===== src/rtl/fcpu_pkg.sv =====
// fcpu_pkg: shared widths and types for the out-of-order core slice.
//   RSV_ID_W   - reservation-station / ROB tag width carried on the CDB
//   DATA_W     - operand / result width
//   CDB_W      - common data bus payload {tag, data}
//   REG_ADDR_W - architectural register address width
//   rob_entry_t - one reorder-buffer slot
package fcpu_pkg;
   localparam int RSV_ID_W   = 5;
   localparam int DATA_W     = 32;
   localparam int CDB_W      = RSV_ID_W + DATA_W;
   localparam int REG_ADDR_W = 5;

   typedef struct packed {
      logic                  valid;
      logic                  done;
      logic [REG_ADDR_W-1:0] dest;
      logic [DATA_W-1:0]     data;
   } rob_entry_t;
endpackage


===== src/rtl/rob_read_port.sv =====
// rob_read_port: one operand lookup port of the reorder buffer.
//   rd_id            - tag requested by dispatch
//   ent_valid/done/data - ROB entry selected by rd_id's index bits
//   cdb_valid/tag/data  - current CDB broadcast, used as a same-cycle bypass
//   rd_ready/rd_data    - operand available and its value (0 when not ready)
module rob_read_port
   import fcpu_pkg::*;
#(
   parameter int ROB_ID_W = 4
) (
   input  logic [RSV_ID_W-1:0] rd_id,
   input  logic                ent_valid,
   input  logic                ent_done,
   input  logic [DATA_W-1:0]   ent_data,
   input  logic                cdb_valid,
   input  logic [RSV_ID_W-1:0] cdb_tag,
   input  logic [DATA_W-1:0]   cdb_data,
   output logic                rd_ready,
   output logic [DATA_W-1:0]   rd_data
);
   // Tags with bits set above the index never name a ROB entry.
   logic in_range;
   assign in_range = ((rd_id >> ROB_ID_W) == '0);

   always_comb begin
      rd_ready = 1'b0;
      rd_data  = '0;
      if (in_range && ent_valid && !ent_done && cdb_valid && (cdb_tag == rd_id)) begin
         rd_ready = 1'b1;
         rd_data  = cdb_data;
      end else if (in_range && ent_valid && ent_done) begin
         rd_ready = 1'b1;
         rd_data  = ent_data;
      end
   end
endmodule


===== src/rtl/reorder_buffer.sv =====
// reorder_buffer: circular in-order buffer. Allocates destination tags at
// dispatch, captures results from the CDB, serves operand lookups and retires
// results in program order to the register file.
//   clk, nrst          - clock, asynchronous active-low reset
//   i_valid/i_dest     - dispatch allocation request and its dest register
//   i_ready            - an entry can be allocated this cycle
//   o_alloc_id         - tag the next allocation receives
//   rd_id/rd_ready/rd_data - two operand lookup ports
//   cdb_valid/cdb      - result broadcast {tag, data}
//   c_valid/c_id/c_reg/c_data, c_ready - in-order retirement handshake
//   i_flush            - discard every entry
//   o_count            - number of occupied entries
module reorder_buffer
   import fcpu_pkg::*;
#(
   parameter int ROB_ID_W   = 4,
   parameter int REG_ADDR_W = fcpu_pkg::REG_ADDR_W
) (
   input  logic                          clk,
   input  logic                          nrst,
   input  logic                          i_valid,
   input  logic [REG_ADDR_W-1:0]         i_dest,
   output logic                          i_ready,
   output logic [RSV_ID_W-1:0]           o_alloc_id,
   input  logic [1:0][RSV_ID_W-1:0]      rd_id,
   output logic [1:0]                    rd_ready,
   output logic [1:0][DATA_W-1:0]        rd_data,
   input  logic                          cdb_valid,
   input  logic [CDB_W-1:0]              cdb,
   output logic                          c_valid,
   output logic [RSV_ID_W-1:0]           c_id,
   output logic [REG_ADDR_W-1:0]         c_reg,
   output logic [DATA_W-1:0]             c_data,
   input  logic                          c_ready,
   input  logic                          i_flush,
   output logic [ROB_ID_W:0]             o_count
);
   localparam int ROB_N = 1 << ROB_ID_W;

   rob_entry_t            rob_q [ROB_N];
   // Pointers carry one extra wrap bit so full and empty are distinguishable.
   logic [ROB_ID_W:0]     head_q, tail_q;
   logic [ROB_ID_W-1:0]   head_idx, tail_idx, cdb_idx;
   logic [RSV_ID_W-1:0]   cdb_tag;
   logic [DATA_W-1:0]     cdb_data;
   logic                  full, alloc, capture, retire;

   assign head_idx = head_q[ROB_ID_W-1:0];
   assign tail_idx = tail_q[ROB_ID_W-1:0];
   assign full     = (head_idx == tail_idx) && (head_q[ROB_ID_W] != tail_q[ROB_ID_W]);
   assign o_count  = tail_q - head_q;

   assign i_ready    = !full && !i_flush;
   assign o_alloc_id = RSV_ID_W'(tail_idx);
   assign alloc      = i_valid && i_ready;

   assign cdb_tag  = cdb[CDB_W-1 -: RSV_ID_W];
   assign cdb_data = cdb[DATA_W-1:0];
   assign cdb_idx  = cdb_tag[ROB_ID_W-1:0];
   // Entry must already be valid before the edge, so a broadcast to the slot
   // being allocated this cycle is dropped.
   assign capture  = cdb_valid && !i_flush && ((cdb_tag >> ROB_ID_W) == '0) &&
                     rob_q[cdb_idx].valid && !rob_q[cdb_idx].done;

   assign c_valid = rob_q[head_idx].valid && rob_q[head_idx].done && !i_flush;
   assign c_id    = RSV_ID_W'(head_idx);
   assign c_reg   = rob_q[head_idx].dest;
   assign c_data  = rob_q[head_idx].data;
   assign retire  = c_valid && c_ready;

   // Allocate, capture and retire always hit distinct entries: the allocated
   // slot is invalid, the captured one is valid and not done, the retired one
   // is done.
   always_ff @(posedge clk or negedge nrst) begin
      if (!nrst) begin
         for (int i = 0; i < ROB_N; i++) rob_q[i] <= '0;
         head_q <= '0;
         tail_q <= '0;
      end else if (i_flush) begin
         for (int i = 0; i < ROB_N; i++) rob_q[i] <= '0;
         head_q <= '0;
         tail_q <= '0;
      end else begin
         if (alloc) begin
            rob_q[tail_idx] <= '{valid: 1'b1, done: 1'b0, dest: i_dest, data: '0};
            tail_q          <= tail_q + (ROB_ID_W+1)'(1);
         end
         if (capture) begin
            rob_q[cdb_idx].done <= 1'b1;
            rob_q[cdb_idx].data <= cdb_data;
         end
         if (retire) begin
            rob_q[head_idx] <= '0;
            head_q          <= head_q + (ROB_ID_W+1)'(1);
         end
      end
   end

   for (genvar k = 0; k < 2; k++) begin : g_rd
      rob_read_port #(.ROB_ID_W(ROB_ID_W)) u_port (
         .rd_id     (rd_id[k]),
         .ent_valid (rob_q[rd_id[k][ROB_ID_W-1:0]].valid),
         .ent_done  (rob_q[rd_id[k][ROB_ID_W-1:0]].done),
         .ent_data  (rob_q[rd_id[k][ROB_ID_W-1:0]].data),
         .cdb_valid (cdb_valid),
         .cdb_tag   (cdb_tag),
         .cdb_data  (cdb_data),
         .rd_ready  (rd_ready[k]),
         .rd_data   (rd_data[k])
      );
   end
endmodule


===== config.mk =====
export PLATFORM = ihp-sg13g2
export DESIGN_NAME = reorder_buffer
export DESIGN_NICKNAME = d
export VERILOG_FILES = /design/src/rtl/fcpu_pkg.sv /design/src/rtl/rob_read_port.sv /design/src/rtl/reorder_buffer.sv
export SDC_FILE = /design/constraint.sdc
export NUM_CORES = 2
export LEC_CHECK = 0
export BUFFER_PORTS_ARGS = -buffer_cell sg13g2_buf_2
export CAP_MARGIN = 20
export CORE_UTILIZATION = 40
export CTS_CLUSTER_SIZE = 4
export DETAILED_ROUTE_END_ITERATION = 10
export MAX_ROUTING_LAYER = Metal4
export SYNTH_ARGS = -nofsm -noshare
export SYNTH_HDL_FRONTEND = slang
export SYNTH_SLANG_ARGS = --single-unit

===== constraint.sdc =====
create_clock -name clk -period 2.2 [get_ports clk]
set_input_delay 0.44 -clock clk [delete_from_list [all_inputs] [get_ports clk]]
set_output_delay 0.44 -clock clk [all_outputs]
set_load 0.01 [all_outputs]

==> flow_summary.toml <==
[outcome]
status = "complete, but fails checks"
violations = "fanout limit, setup timing"

[drt]
vias = 36000
drc = 0
ant_nets = 0
viasPerCell = 8.05
drt_first_pass_iters = 6
routed_wl_microns = 223000
first_iter_violations = 3351
wl_per_cell_microns = 50.0

[floorplanning]
die_width_microns = 466
taps = 0
placementRows = 113
die_h_microns = 466
ioPinCount = 178
coreArea_sq_um = 184000
start_util_pct = 40.4
die-area_sq_um = 217000

[finish]
multiInputGateArea_sq_um = 35200
final_common_cell = "dfrbpq_1"
mostFrequentLayoutCells = "dfrbpq_1, mux4_1, a22oi_1"
final_nets = 4526
utilization_pct = 48.8
drive_gt1_share_pct = 22.1
seq_area_sq_um = 31100
final_cell_area_sq_um = 89700
fin_cells = 4470
n_fill_cell = 9937
area_delta_synth_final_pct = 20.7

[setup_path]
crit_type = "in2out"
slowest_stage = "mux4_1"
required_ps = 1760
cp-start-kind = "primary input"
end_kind = "output port"
slowest_delay_ps = 230
cp_max_fo = 5
cp.depth = 11
crit_path_cell_trace = "buf_4 > buf_2 > mux4_1 > a21oi_1 > mux2_2 > buf_1 > buf_8 > buf_1 > nand3_1 > a21oi_2 > buf_2"
reg2regPathDepth = 10
cp_top_family = "buffers and inverters"
path_buf_inv = 6
cp.arrival_ps = 1760

[yosys]
yosysTopAreaCell = "dfrbpq_1"
ys_seq_area_share_pct = 41.8
yosys_warnings = 1
ys_top_cells_by_area = "dfrbpq_1, mux4_1, a22oi_1"
ys_ff_latch = 634
syn_inst = 3784
synth.distinct_cells = 38
netlist_area_sq_um = 74300
syn_avg_cell_area_sq_um = 19.6
synth_top_area_share_pct = 41.8

[power_and_ir_drop]
p_leak_nw = 6630
power_density_nw_per_um2 = 406
power_mw = 36.4
vdd_drop_max_v = 0.0106

[cts]
cts-root-buf = "buf_16"
clockBufferDepth = 4
cts_buffers = 208
clk_latency_ps = 410
htree_levels = 5
cts_sinks = 634
cts_tree = "built"
cts.clk_slew.worst_paths_ps = 20

[timing]
max_slew_margin_pct = 73.3
drv_fanout = 1
hold_viol = 0
holdWs_ps = 228
worst_slack_ps = -1.91
maxSlewViolCount = 0
finClkSkew_ps = 11.9
setup_violations = 3
final.period_utilization_pct = 100
rsz0062_at_grt = "yes"
fin_crit_ps = 2200
max_clock_freq_ghz = 0.454
tightest_slew_ps = 670

[placed_design]
placed_cells = 4228
placed_area_sq_um = 78400
io_buffers = 175
place_congestion = 0.667
hpwl_microns = 166000

[run]
cap_violations = 0

[worst_hold_path]
hold_depth = 3
hold_path.class = "in2reg"

[grt]
grt_pass1_wl_microns = 316000
grt_util_all_layers_pct = 17.8
antenna_found_initial = 2
grt_pass1_vias = 35300
grt_max_degree = 17
grt.overflow.total = 0
==> worst paths after layout <==
path / slack, ps / to / startpoint
max: -2 / rd_data[63] / rd_id[7]
min: 230 / rob_q[462]$_DFF_PN0_ / i_dest[1]
max reg2reg: 160 / rob_q[184]$_DFF_PN0_ / rob_q[310]$_DFF_PN0_
min reg2reg: 300 / rob_q[267]$_DFF_PN0_ / rob_q[267]$_DFF_PN0_
max in group asynchronous: 1140 / rob_q[59]$_DFF_PN0_ / nrst
min in group asynchronous: 340 / rob_q[256]$_DFF_PN0_ / nrst
==> per-layer routing <==
metal	track usage (%)	share of wire, %	up-vias	wire [microns]
Metal3	21.0	45	2175	102000
Metal4	1.16	8.7	0	19400
Metal2	30.5	46	17800	102000
Metal5	-	0	-	0
Metal1	-	-	16000	-
==> Yosys cell counts, drive strengths merged <==
cell,n
o21ai,194
and3,4
xor2,10
mux4,465
a21oi,187
nand2b,18
a21o,115
nand3,79
xnor2,14
or2,6
tielo,1
nand2,398
dfrbpq,634
and2,53
or3,4
a22oi,419
nor4,3
nand4,3
a221oi,9
inv,344
nand3b,4
nor2b,129
mux2,6
nor2,142
nor3,13
buf,528
and4,2
==> area by class of cell <==
class / count / share of cell area, %
multi-input cells: 2277 / 39.2
repair buffers: 1001 / 13.4
clock inverters: 1 / 0.00809
tie cells: 2 / 0.0162
inverters: 344 / 2.15
flip-flops and latches: 634 / 34.7
clock buffers: 209 / 10.6
diodes: 2 / 0.0121
==> worst reg2reg max path, stage delays in order (launching register included) <==
cell	delay (ps)
dfrbpq_2	180
buf_2	90
buf_4	90
nand2_2	40
mux4_1	190
buf_1	90
nor2_1	60
a21o_1	160
nor3_2	550
buf_4	350
a21o_1	140
==> state kept, by name (all words and copies together), names as in the netlist <==
| register | flops |
|---|---|
| rob_q | 624 |
| head_q | 5 |
| tail_q | 5 |
==> metrics by stage <==
step | TNS, ps | setup WS (ps)
after floorplan | 0 | 214
after global placement | -2630 | -224
after detailed placement | -4530 | -281
after CTS | -218 | -85.4
after global routing | -4400 | -152
final | -2.92 | -1.91
==> power breakdown <==
group / internal, mW / total, mW / switching [mW]
Clock: 13.8 / 18.8 / 5.07
Sequential: 15.7 / 15.7 / 0.0124
Combinational: 0.883 / 1.92 / 1.04
Total: 30.3 / 36.4 / 6.12
==> cells by family (layout without fill, tap and decap cells) <==
logic type / Yosys count / count (layout) / share of synthesized area [%]
flip-flops: 634 / 634 / 41.8
AO/OA/AOI/OAI: 924 / 924 / 13.0
buffers and inverters: 872 / 1555 / 11.3
XOR/XNOR: 24 / 24 / 0.469
AND/OR/NAND/NOR: 858 / 858 / 9.47
multiplexers: 471 / 471 / 24.0
other: 1 / 4 / 0.00977
==> timing repair <==
| item | in CTS | in global routing |
|---|---|---|
| hold buffers | 0 | 0 |
| setup endpoints to repair | 105 | 115 |
| gates resized for setup | 179 | 90 |
| pin swaps | 21 | 46 |
| setup buffers | 25 | 13 |
Note: power is estimated with default switching activity, not from simulation.
